## src/rtl/mips_multicycle_ctrl.sv

```systemverilog
// Multi-cycle control FSM for the mini-MIPS core: sequences fetch, decode, execute,
// memory and writeback one instruction at a time and drives the datapath strobes.
module mips_multicycle_ctrl (
    input  logic        clk,
    input  logic        rst,
    input  logic        start,
    input  logic        imem_rdy,
    input  logic        dmem_rdy,
    input  logic [5:0]  opcode,
    input  logic [5:0]  funct,
    input  logic        branch_taken,
    output logic        imem_req,
    output logic        ir_we,
    output logic        pc_we,
    output logic [1:0]  pc_src,
    output logic        alu_src_imm,
    output logic        hilo_we,
    output logic        reg_we,
    output logic [1:0]  reg_dst,
    output logic [1:0]  wb_sel,
    output logic        dmem_rd,
    output logic        dmem_wr,
    output logic        busy,
    output logic        halted,
    output logic        illegal,
    output logic [31:0] instr_count
);

    typedef enum logic [2:0] {
        S_IDLE   = 3'd0,
        S_FETCH  = 3'd1,
        S_DECODE = 3'd2,
        S_EXEC   = 3'd3,
        S_MEM    = 3'd4,
        S_WB     = 3'd5,
        S_HALT   = 3'd6
    } state_t;

    typedef enum logic [3:0] {
        C_R, C_ALUI, C_LOAD, C_STORE, C_BR, C_J, C_ACC, C_HALT, C_ILL
    } iclass_t;

    state_t  state, state_nxt;
    iclass_t iclass;
    logic    retire, set_illegal;

    always_comb begin
        iclass = C_ILL;
        case (opcode)
            6'h00:                                     iclass = C_R;
            6'h08, 6'h09, 6'h0A, 6'h0C, 6'h0D, 6'h0E, 6'h0F: iclass = C_ALUI;
            6'h23:                                     iclass = C_LOAD;
            6'h2B:                                     iclass = C_STORE;
            6'h04, 6'h05, 6'h12, 6'h13, 6'h14, 6'h15, 6'h16, 6'h17: iclass = C_BR;
            6'h02, 6'h03:                              iclass = C_J;
            6'h1C, 6'h1D:                              iclass = C_ACC;
            6'h3F:                                     iclass = C_HALT;
            default:                                   iclass = C_ILL;
        endcase
    end

    // Strobes are combinational so handshake responses (ir_we on imem_rdy) land in the same cycle.
    always_comb begin
        state_nxt   = state;
        retire      = 1'b0;
        set_illegal = 1'b0;
        imem_req    = 1'b0;
        ir_we       = 1'b0;
        pc_we       = 1'b0;
        pc_src      = 2'd0;
        alu_src_imm = 1'b0;
        hilo_we     = 1'b0;
        reg_we      = 1'b0;
        reg_dst     = 2'd0;
        wb_sel      = 2'd0;
        dmem_rd     = 1'b0;
        dmem_wr     = 1'b0;
        case (state)
            S_IDLE: begin
                if (start) state_nxt = S_FETCH;
            end
            S_FETCH: begin
                imem_req = 1'b1;
                if (imem_rdy) begin
                    ir_we     = 1'b1;
                    pc_we     = 1'b1;
                    pc_src    = 2'd0;
                    state_nxt = S_DECODE;
                end
            end
            S_DECODE: begin
                case (iclass)
                    C_HALT: state_nxt = S_HALT;
                    C_ILL: begin
                        set_illegal = 1'b1;
                        state_nxt   = S_HALT;
                    end
                    C_J: begin
                        pc_we  = 1'b1;
                        pc_src = 2'd2;
                        if (opcode == 6'h03) begin
                            reg_we  = 1'b1;
                            reg_dst = 2'd2;
                            wb_sel  = 2'd2;
                        end
                        retire    = 1'b1;
                        state_nxt = S_FETCH;
                    end
                    default: state_nxt = S_EXEC;
                endcase
            end
            S_EXEC: begin
                alu_src_imm = (iclass == C_ALUI) || (iclass == C_LOAD) || (iclass == C_STORE);
                case (iclass)
                    C_R: begin
                        if (funct == 6'h08) begin
                            pc_we     = 1'b1;
                            pc_src    = 2'd3;
                            retire    = 1'b1;
                            state_nxt = S_FETCH;
                        end else begin
                            state_nxt = S_WB;
                        end
                    end
                    C_BR: begin
                        pc_we     = branch_taken;
                        pc_src    = 2'd1;
                        retire    = 1'b1;
                        state_nxt = S_FETCH;
                    end
                    C_ACC: begin
                        hilo_we   = 1'b1;
                        retire    = 1'b1;
                        state_nxt = S_FETCH;
                    end
                    C_LOAD, C_STORE: state_nxt = S_MEM;
                    default:         state_nxt = S_WB;
                endcase
            end
            S_MEM: begin
                dmem_rd = (iclass == C_LOAD);
                dmem_wr = (iclass == C_STORE);
                if (dmem_rdy) begin
                    if (iclass == C_LOAD) begin
                        state_nxt = S_WB;
                    end else begin
                        retire    = 1'b1;
                        state_nxt = S_FETCH;
                    end
                end
            end
            S_WB: begin
                reg_we    = 1'b1;
                reg_dst   = (iclass == C_R) ? 2'd0 : 2'd1;
                wb_sel    = (iclass == C_LOAD) ? 2'd1 : 2'd0;
                retire    = 1'b1;
                state_nxt = S_FETCH;
            end
            S_HALT:  state_nxt = S_HALT;
            default: state_nxt = S_IDLE;
        endcase
    end

    always_ff @(posedge clk or posedge rst) begin
        if (rst) begin
            state       <= S_IDLE;
            instr_count <= 32'd0;
            illegal     <= 1'b0;
        end else begin
            state <= state_nxt;
            if (retire)      instr_count <= instr_count + 32'd1;
            if (set_illegal) illegal     <= 1'b1;
        end
    end

    assign busy   = (state != S_IDLE) && (state != S_HALT);
    assign halted = (state == S_HALT);

endmodule

```

## config.mk

```make
export PLATFORM = ihp-sg13g2
export DESIGN_NAME = mips_multicycle_ctrl
export DESIGN_NICKNAME = d
export VERILOG_FILES = /design/src/rtl/mips_multicycle_ctrl.sv
export SDC_FILE = /design/constraint.sdc
export NUM_CORES = 1
export LEC_CHECK = 0
export ABC_AREA = 1
export BUFFER_PORTS_ARGS = -buffer_cell sg13g2_buf_2
export CORE_MARGIN = 20
export CORE_UTILIZATION = 50
export DETAILED_ROUTE_END_ITERATION = 8
export PLACE_DENSITY = 0.83
export REMOVE_ABC_BUFFERS = 1
export SKIP_LAST_GASP = 1
export SLEW_MARGIN = 10
export SYNTH_ARGS = -nofsm -noshare
export SYNTH_HDL_FRONTEND = slang
export SYNTH_SLANG_ARGS = --single-unit
```

## constraint.sdc

```tcl
create_clock -name clk -period 2.6 [get_ports clk]
set_input_delay 0.52 -clock clk [delete_from_list [all_inputs] [get_ports clk]]
set_output_delay 0.52 -clock clk [all_outputs]
set_load 0.03 [all_outputs]
```

==> results.md, run 1 <==
- Crit-path most repeated cell: inv_1
- Rel. slew slack: roughly nine tenths
- Synth cell count leaders: inv_1 (44), nand2_1 (39), dfrbpq_1 (36), nor2_1 (22), nand3_1 (21)
- Final setup fails: 0
- Max cap viols: 0
- Post-synthesis cell count: between 200 and 300
- Compound-Gate Fraction of Synth Area: 5.940%
- Htree depth: 3
- CP required: around 2.1 ns
- Routability-driven placement congestion ratio: about 0.56
- Top-count cell post-synth: inv_1
- Yosys warning count: 1
- Ant. Diodes: 0
- Die height: around 130 µm
- Gr ovfl total: 0
- Period utilization: 83.01%
- Synth top area share: 46.20%
- Outcome: completed
- Hold_buf cts: 0
- Hold Vio Cnt, Final: 0
- GR Util All Layers: between 6 and 7%
- Filler Cells Inserted: slightly below 400
- IO buf count: 66
- Crit path time final: about 2.2 ns
- Flops & latches, synth: 36
- Clk root buf: buf_4
- Vias in the first global route: ~2000
- Post-synth top flop: dfrbpq_1
- # clock sinks: 36
- Multiplexer share of the synthesized area: 0%
- Crit. End Element: output pin
- Crit path DAT: between 1.5 and 2 ns
- Site Rows: 22
- Core Footprint: between 7000 and 8000 µm²
- Setup crit start kind: input port
- Average wire per standard cell: around 22 µm
- Crit path kind: input port to output pin
- Clock latency on the worst-skew pair: between 0.2 and 0.25 ns
- Initial DRC count: 120
- Max-fanout violation count: 0
- Initial antenna violation count: 0
- Top cell type by total area after synthesis: dfrbpq_1
- Reg2reg setup slack: between 0.9 and 1 ns
- RSZ-0062 raised after global routing: no
- Clk_skew: approximately 0.0032 ns
- CTS-repair resized insts: 0
- Clk buf depth: 2
- Worst VDD drop: about 2300 µV
- Largest net degree at the start of global routing: 9
- Path category of the worst min-delay check: flop to flop
- Tapcells: 0
- Power per cell area: roughly 350 nW/µm²
- Initial Utilization: 52.84%
- DR vias: around 1900
- # Post-CTS Setup Buffers: 0
- Max stage delay cell, worst path: a21oi_1
- Initial DRT Pass Iterations: 4
- Total negative slack: 0 ns
- Hpwl dp: roughly 6300 µm
- First-pass GRT wire length: about 12000 µm
- DRC Markers: 0
- Die width: between 100 and 150 µm
- CP peak stage delay: approximately 0.13 ns
- Post-Syn Area: about 3800 µm²
- CTS tree: built
- Net count reported at finish: approximately 370
- Number of vias per cell: 5.447
- Fmax: around 460 MHz
- Layout area overhead: 20.20%
- Ports: 67
- Routed wire length: roughly 7600 µm
- Post-synth cell types: 29
- Register area share after synthesis: ~46%
- Slew Limit Fails: 0
- Worst Path Max Fanout: 8
- Simple-gate share of the synthesized area: between 30% and 40%
- Syn Area/Cell: roughly 14 µm²
- Post-synthesis xor/xnor area fraction: approximately 7.2%
- Synth area leaders: dfrbpq_1 (46%), nand2_1 (7.4%), inv_1 (6.3%)
- Largest family of logic cells by synthesized area: simple AND/OR/NAND/NOR gates
- Share of cells above drive strength 1: a little over a quarter
- Worst slew pin tran: between 0.2 and 0.25 ns
- Post-DRT Antenna Nets: 0
- Die area: roughly 16000 µm²
- CTS Buf Count: 9
- Leakage dissipation: between 150 and 200 nW
- Final Power: between 0.0015 and 0.002 W
- CTS clk-pin slew, worst paths: 0.04 ns
- Cell Chain, Critical Path: buf_2 -> inv_1 -> nand2_1 -> nand2_1 -> nand2_2 -> inv_1 -> a21oi_1 -> inv_1 -> a21oi_1 -> nand2_1 -> inv_1 -> nand3_1 -> nand2b_1 -> nor2_1 -> o21ai_1 -> buf_2
==> state kept, by name, indices dropped and copies added (netlist names) <==
signal,flops
instr_count,32
illegal,1
state,3
==> logic make-up after synthesis <==
group,Yosys count
flops,36
compound gates,24
xor+xnor,19
buf+inv,49
simple gates,139
==> worst max-delay path, delay by kind of cell <==
kind | cells | cell delay [ns]
and+or+nand+nor | 7 | 0.41
buffers and inverters | 6 | 0.45
AOI/OAI and AO/OA | 3 | 0.26
==> metrics by stage <==
step	instances	hold WS, ns	worst slack, ns	util (%)	instance area (µm²)
floorplan	265	0.3441	0.2805	-	3787
global placement	338	0.2715	0.4869	61.40	4436
detailed placement	338	0.2786	0.4550	61.40	4436
CTS	351	0.2901	0.4649	63.51	4589
global route	351	0.3045	0.2790	63.51	4589
finish	351	0.2881	0.4416	63.51	4589
==> where the power goes <==
part | total, W | switching [W] | internal (W)
clock network | 0.000252 | 0.000121 | 0.000131
logic | 0.000440 | 0.000290 | 0.000150
registers | 0.000910 | 0.0000571 | 0.000853
==> metal layers <==
| layer | up-vias | GRT usage [%] | wire (µm) |
|---|---|---|---|
| Metal4 | 0 | 0 | 68 |
| Metal2 | 851 | 17.98 | 4293 |
| Metal3 | 18 | 9.929 | 3198 |
| Metal5 | - | 0 | 0 |
| Metal1 | 1043 | - | - |
==> cells in the final DEF (no fill, tap or decap), types with 9 or more instances in the layout <==
cell type,n
nand3_1,21
buf_2,66
inv_1,48
a21oi_1,16
nand2_1,39
buf_4,9
nor2_1,22
dfrbpq_1,36
nor2b_1,9
xnor2_1,14
nor3_1,12
==> worst paths after layout <==
path                           startpoint         endpoint  depth (start not counted)
setup / recovery                opcode[3]            pc_we                         16
hold / removal                    illegal          illegal                          2
setup reg to reg           instr_count[0]  instr_count[25]                         12
hold reg to reg                   illegal          illegal                          2
max in group asynchronous             rst  instr_count[31]                          4
min in group asynchronous             rst   instr_count[9]                          2
==> cell type report <==
type	count	area [µm²]	share of cell area, %
Clock buffer	9	130.6	2.847
Multi-Input combinational cell	182	1758	38.32
Sequential cell	36	1764	38.43
Timing Repair Buffer	73	649.6	14.16
Inverter	47	264.9	5.773
Clock inverter	4	21.77	0.4745
Power figures use the tool's default switching activity.
==> inputs of run 2 (changes only) <==
==> constraint.sdc (replaced) <==
create_clock -name clk -period 2.3 [get_ports clk]
set_input_delay 0.46 -clock clk [delete_from_list [all_inputs] [get_ports clk]]
set_output_delay 0.46 -clock clk [all_outputs]
set_load 0.03 [all_outputs]
==> run 2 against run 1 <==
Compared with the run above:
- hold slack worse by 0.0095 ns
- clock skew is 0.0037 ns higher
- critical path type unchanged
- design area barely moved
- non-clock buffer count decreased by 1
- sequential share of layout area barely moved
- global-route usage decreased by 0.21 points
- register-to-register slack got worse by 0.29 ns
==> results.md, run 2 (synthesis results as in run 1) <==
- Outcome: completed
- Reg with most FFs: instr_count
- CP required: 1.84 ns
- Filler Cells Inserted: 400
- Rel. slew slack: 90.23%
- Reg2reg setup slack: 0.65 ns
- Min-delay src: illegal
- Initial Utilization: 52.84%
- # clock sinks: 36
- Finished Core Util: a little under two thirds
- Max cap viols: 0
- Routing usage on Metal3: 9.907%
- GR Util Metal4: 0%
- Average wire per standard cell: approximately 21 µm
- Clk network pwr share: approximately 16%
- Period utilization: 88.86%
- Vias in the first global route: around 2000
- Clk root buf: buf_4
- Net count reported at finish: 366
- Initial DRT Pass Iterations: 4
- Die area: roughly 16000 µm²
- Leakage dissipation: roughly 190 nW
- Max reg flops: 32
- Ports: 67
- GR peak layer: Metal2
- # Post-CTS Setup Buffers: 0
- Crit path time final: 2.044 ns
- RSZ-0062 raised after global routing: no
- DR vias: between 1500 and 2000
- Initial DRC count: 96
- Largest net degree at the start of global routing: 9
- Core Footprint: roughly 7200 µm²
- Initial antenna violation count: 0
- Number of vias per cell: between 5 and 6
- Setup crit start kind: input port
- Power share of the sequential group: a little under three fifths
- Hold Vio Cnt, Final: 0
- Die height: 127.4 µm
- Sw Share: between 20% and 30%
- Largest regs: instr_count (32), state (3), illegal (1)
- Crit path kind: input port to output pin
- Path category of the worst min-delay check: flop to flop
- Pint: 0.001284 W
- Tapcells: 0
- Slew Limit Fails: 0
- CTS tree: built
- Layout area overhead: 20.10%
- GR Util All Layers: 6.512%
- Final setup fails: 0
- Fmax: between 400 and 500 MHz
- DRC Markers: 0
- First-pass GRT wire length: 11840 µm
- Crit path DAT: ~1.6 ns
- Total negative slack: 0 ns
- Worst r2r src: instr_count[0]
- Combinational Power Share: a little over a quarter
- Clock latency on the worst-skew pair: 0.22 ns
- Most frequent cells in the layout: buf_2 (68), inv_1 (48), nand2_1 (39), dfrbpq_1 (36), nor2_1 (22)
- Total net switching power: 0.0005254 W
- Gr ovfl total: 0
- Crit. End Element: output pin
- Worst Path Max Fanout: 8
- CTS clk-pin slew, worst paths: about 0.04 ns
- CTS-repair resized insts: 0
- Share of cells above drive strength 1: 27.43%
- Htree depth: 3
- Clk_skew: roughly 0.007 ns
- CTS Buf Count: 9
- Ant. Diodes: 0
- Worst VDD drop: between 4000 and 5000 µV
- Clk buf depth: 2
- Hpwl dp: 6171 µm
- CP Launch Point: opcode[3]
- Worst slew pin tran: 0.2450 ns
- Die width: around 130 µm
- Post-DRT Antenna Nets: 0
- Power per cell area: slightly below 400 nW/µm²
- Commonest non-fill, non-tap cell in the layout: buf_2
- Routed wire length: between 7000 and 8000 µm
- Metal2 usage: roughly 17%
- Routability-driven placement congestion ratio: roughly 0.56
- Site Rows: 22
- Max-fanout violation count: 0
- Hold_buf cts: 0
- IO buf count: between 60 and 70
-- run 2: worst max-delay path, stage by stage --
cell and delay [ns]:
buf_2 0.10, inv_1 0.06, nand2_1 0.04, nand2_1 0.07, nand2_2 0.04, inv_1 0.03
a21oi_1 0.12, inv_1 0.07, a21oi_1 0.09, nand2_1 0.06, inv_1 0.05, nand3_1 0.09
nand2b_1 0.08, nor2_1 0.04, o21ai_1 0.04, buf_2 0.13
-- run 2: through the flow --
step           cell area (µm²)  worst slack [ns]  total power [W]  hold WS, ns  instances
4_1_cts                   4585            0.2901         0.001819       0.2840        350
6_report                  4585            0.2562         0.001809       0.2786        350
5_1_grt                   4585            0.1200         0.001889       0.3080        350
3_3_place_gp              4433            0.3451         0.001520       0.2713        337
3_5_place_dp              4433            0.2929         0.001532       0.2721        337
2_1_floorplan             3787            0.1005         0.001353       0.3441        265
-- run 2: power groups by stage --
stage                     registers [W]  logic [W]  clock network, W
after detailed placement        0.00103   0.000498                 0
after floorplan                 0.00108   0.000269                 0
final                           0.00103   0.000494          0.000290
after global placement          0.00103   0.000488                 0
after CTS                       0.00103   0.000498          0.000296
after global routing            0.00104   0.000536          0.000317
-- run 2: final cells by class --
type / count / area [µm²] / area share, %
Inverter: 47 / 264.9 / 5.778
Sequential cell: 36 / 1764 / 38.46
Clock buffer: 9 / 130.6 / 2.849
Multi-Input combinational cell: 182 / 1758 / 38.35
Timing Repair Buffer: 72 / 645.9 / 14.09
Clock inverter: 4 / 21.77 / 0.4749
-- run 2: path summary, 6_finish.rpt --
kind / to / cells after the start
worst min register to register: illegal / 2
max in group asynchronous: instr_count[29] / 4
min in group asynchronous: instr_count[20] / 2
worst max register to register: instr_count[25] / 12
worst min-delay path: illegal / 2
worst max-delay path: pc_we / 16
-- run 2: routing by layer --
metal   vias up  wire, µm  share of wire [%]
Metal1     1040         -                  -
Metal2      846      4113                 55
Metal3       31      3203                 43
Metal4        0       137                1.8
Metal5        -         0                  0
==> inputs of run 3 (changes only) <==
--- a/config.mk
+++ b/config.mk
@@ -7,6 +7,7 @@
 export LEC_CHECK = 0
 export ABC_AREA = 1
 export BUFFER_PORTS_ARGS = -buffer_cell sg13g2_buf_2
+export CORE_ASPECT_RATIO = 0.9
 export CORE_MARGIN = 20
 export CORE_UTILIZATION = 50
 export DETAILED_ROUTE_END_ITERATION = 8
==> run 3 against run 2 <==
Compared with the run above:
- non-clock buffer count up 1
- clock skew down 0.0016 ns
- worst setup slack got worse by 0.0030 ns
- cell count is 0.29% higher
- fmax decreased by 0.15%
- register-to-register slack improved by 0.08 ns
- die area is essentially flat
- sequential share of layout area shrank 0.091 points
- hold slack improved by 0.0045 ns
- sequential power hardly changed
- via count fell by 1.3%
- highest routed layer unchanged
==> results.md, run 3 (synthesis results as in run 1) <==
- Outcome: completed
- Die area: about 16000 µm²
- Cell Chain, Critical Path: buf_2 -> inv_1 -> nand2_1 -> nand2_1 -> nand2_2 -> inv_1 -> a21oi_1 -> inv_1 -> a21oi_1 -> nand2_1 -> inv_1 -> nand3_1 -> nand2b_1 -> nor2_1 -> o21ai_1 -> buf_2
- Worst Path Max Fanout: 8
- Fmax: 488.6 MHz
- Crit path DAT: 1.59 ns
- Hold_buf cts: 0
- Share of cells above drive strength 1: about 27%
- CTS clk-pin slew, worst paths: 0.04 ns
- Hpwl dp: 6205 µm
- Clk_skew: ~0.0052 ns
- Clock latency on the worst-skew pair: 0.22 ns
- Number of vias per cell: roughly 5.4
- Average wire per standard cell: ~21 µm
- Most frequent cells in the layout: buf_2 (66), inv_1 (48), nand2_1 (39), dfrbpq_1 (36), nor2_1 (22)
- DRC Markers: 0
- Tapcells: 0
- IO buf count: 66
- Ports: 67
- Clk root buf: buf_4
- Max stage delay cell, worst path: buf_2
- Placed standard-cell area: ~4400 µm²
- GR Util All Layers: ~6.6%
- CTS Buf Count: 9
- Setup crit start kind: input port
- Die width: around 130 µm
- Filler Cells Inserted: approximately 380
- CP required: between 1.5 and 2 ns
- Total negative slack: 0 ns
- Site Rows: 21
- # clock sinks: 36
- DR vias: about 1900
- DP Cell Count: about 340
- Final instance area: 4596 µm²
- Power per cell area: slightly below 400 nW/µm²
- Crit. End Element: output pin
- Crit path time final: approximately 2.0 ns
- Largest net degree at the start of global routing: 9
- Initial DRT Pass Iterations: 4
- RSZ-0062 raised after global routing: no
- Die height: 122.9 µm
- Initial antenna violation count: 0
- Core Footprint: slightly above 7000 µm²
- Crit-path most repeated cell: inv_1
- Finished Layout Cells: ~350
- Max reg flops: 32
- Routability-driven placement congestion ratio: approximately 0.55
- CTS tree: built
- CTS-repair resized insts: 0
- Initial Utilization: roughly 52%
- Max cap viols: 0
- CP peak stage delay: approximately 0.13 ns
- Finished Core Util: between 60 and 70%
- Routed wire length: roughly 7400 µm
- Leakage dissipation: between 150 and 200 nW
- Worst VDD drop: around 5200 µV
- Final setup fails: 0
- Gr ovfl total: 0
- Rel. slew slack: about 91%
- First-pass GRT wire length: ~12000 µm
- Clk buf depth: 2
- Slew Limit Fails: 0
- Max-fanout violation count: 0
- Post-DRT Antenna Nets: 0
- Worst slew pin tran: roughly 0.24 ns
- Net count reported at finish: roughly 370
- Period utilization: between 80% and 90%
- Commonest non-fill, non-tap cell in the layout: buf_2
- # Post-CTS Setup Buffers: 0
- Largest regs: instr_count (32), state (3), illegal (1)
- Vias in the first global route: 1981
- Hold Vio Cnt, Final: 0
- Htree depth: 3
- Path category of the worst min-delay check: flop to flop
- Multi-input gate area: roughly 1800 µm²
- Layout area overhead: 20.39%
- Ant. Diodes: 0
- Crit path kind: input port to output pin
- Register Area: ~1800 µm²
- Initial DRC count: 94
- Reg with most FFs: instr_count
## run 3: cell count changes in the layout (fill, tap and decap cells not counted)
cell,delta
buf_1,+2
buf_2,-2
buf_4,+1
## run 3: path summary, 6_finish.rpt
check,startpoint,to,slack (ns),cells after the start
max,opcode[3],pc_we,0.25,16
max in group asynchronous,rst,state[2],1.24,4
min,illegal,illegal,0.28,2
max reg2reg,instr_count[0],instr_count[25],0.73,12
min reg2reg,illegal,illegal,0.28,2
min in group asynchronous,rst,instr_count[28],0.60,2
## run 3: power breakdown
part,internal (W),switching (W)
registers,0.000964,0.0000601
clock network,0.000148,0.000139
logic,0.000176,0.000324
total,0.00129,0.000523
## run 3: area by class of cell
| type | count | area share [%] |
|---|---|---|
| clock inverters | 4 | 0.4737 |
| multi-input cells | 182 | 38.25 |
| inverters | 47 | 5.764 |
| flip-flops and latches | 36 | 38.37 |
| clock buffers | 9 | 2.842 |
| repair buffers | 73 | 14.29 |
## run 3: worst max-delay path: cells and delay by family
family	cells	cell delay, ns
buffers and inverters	6	0.44
AND/OR/NAND/NOR	7	0.43
AO/OA/AOI/OAI	3	0.26
## run 3: through the flow
stage	hold slack (ns)	power, W	worst slack (ns)
detailed placement	0.2794	0.001538	0.2867
floorplan	0.3441	0.001353	0.1005
global route	0.3063	0.001903	0.09812
global placement	0.2734	0.001524	0.3385
CTS	0.2911	0.001823	0.2815
finish	0.2831	0.001810	0.2532
## run 3: layer usage
metal	vias up	part of all wire [%]	routed length [µm]	track usage (%)
Metal1	1045	-	-	-
Metal4	0	1.2	90	0
Metal5	-	0	0	0
Metal3	23	43	3205	9.915
Metal2	825	55	4105	17.36
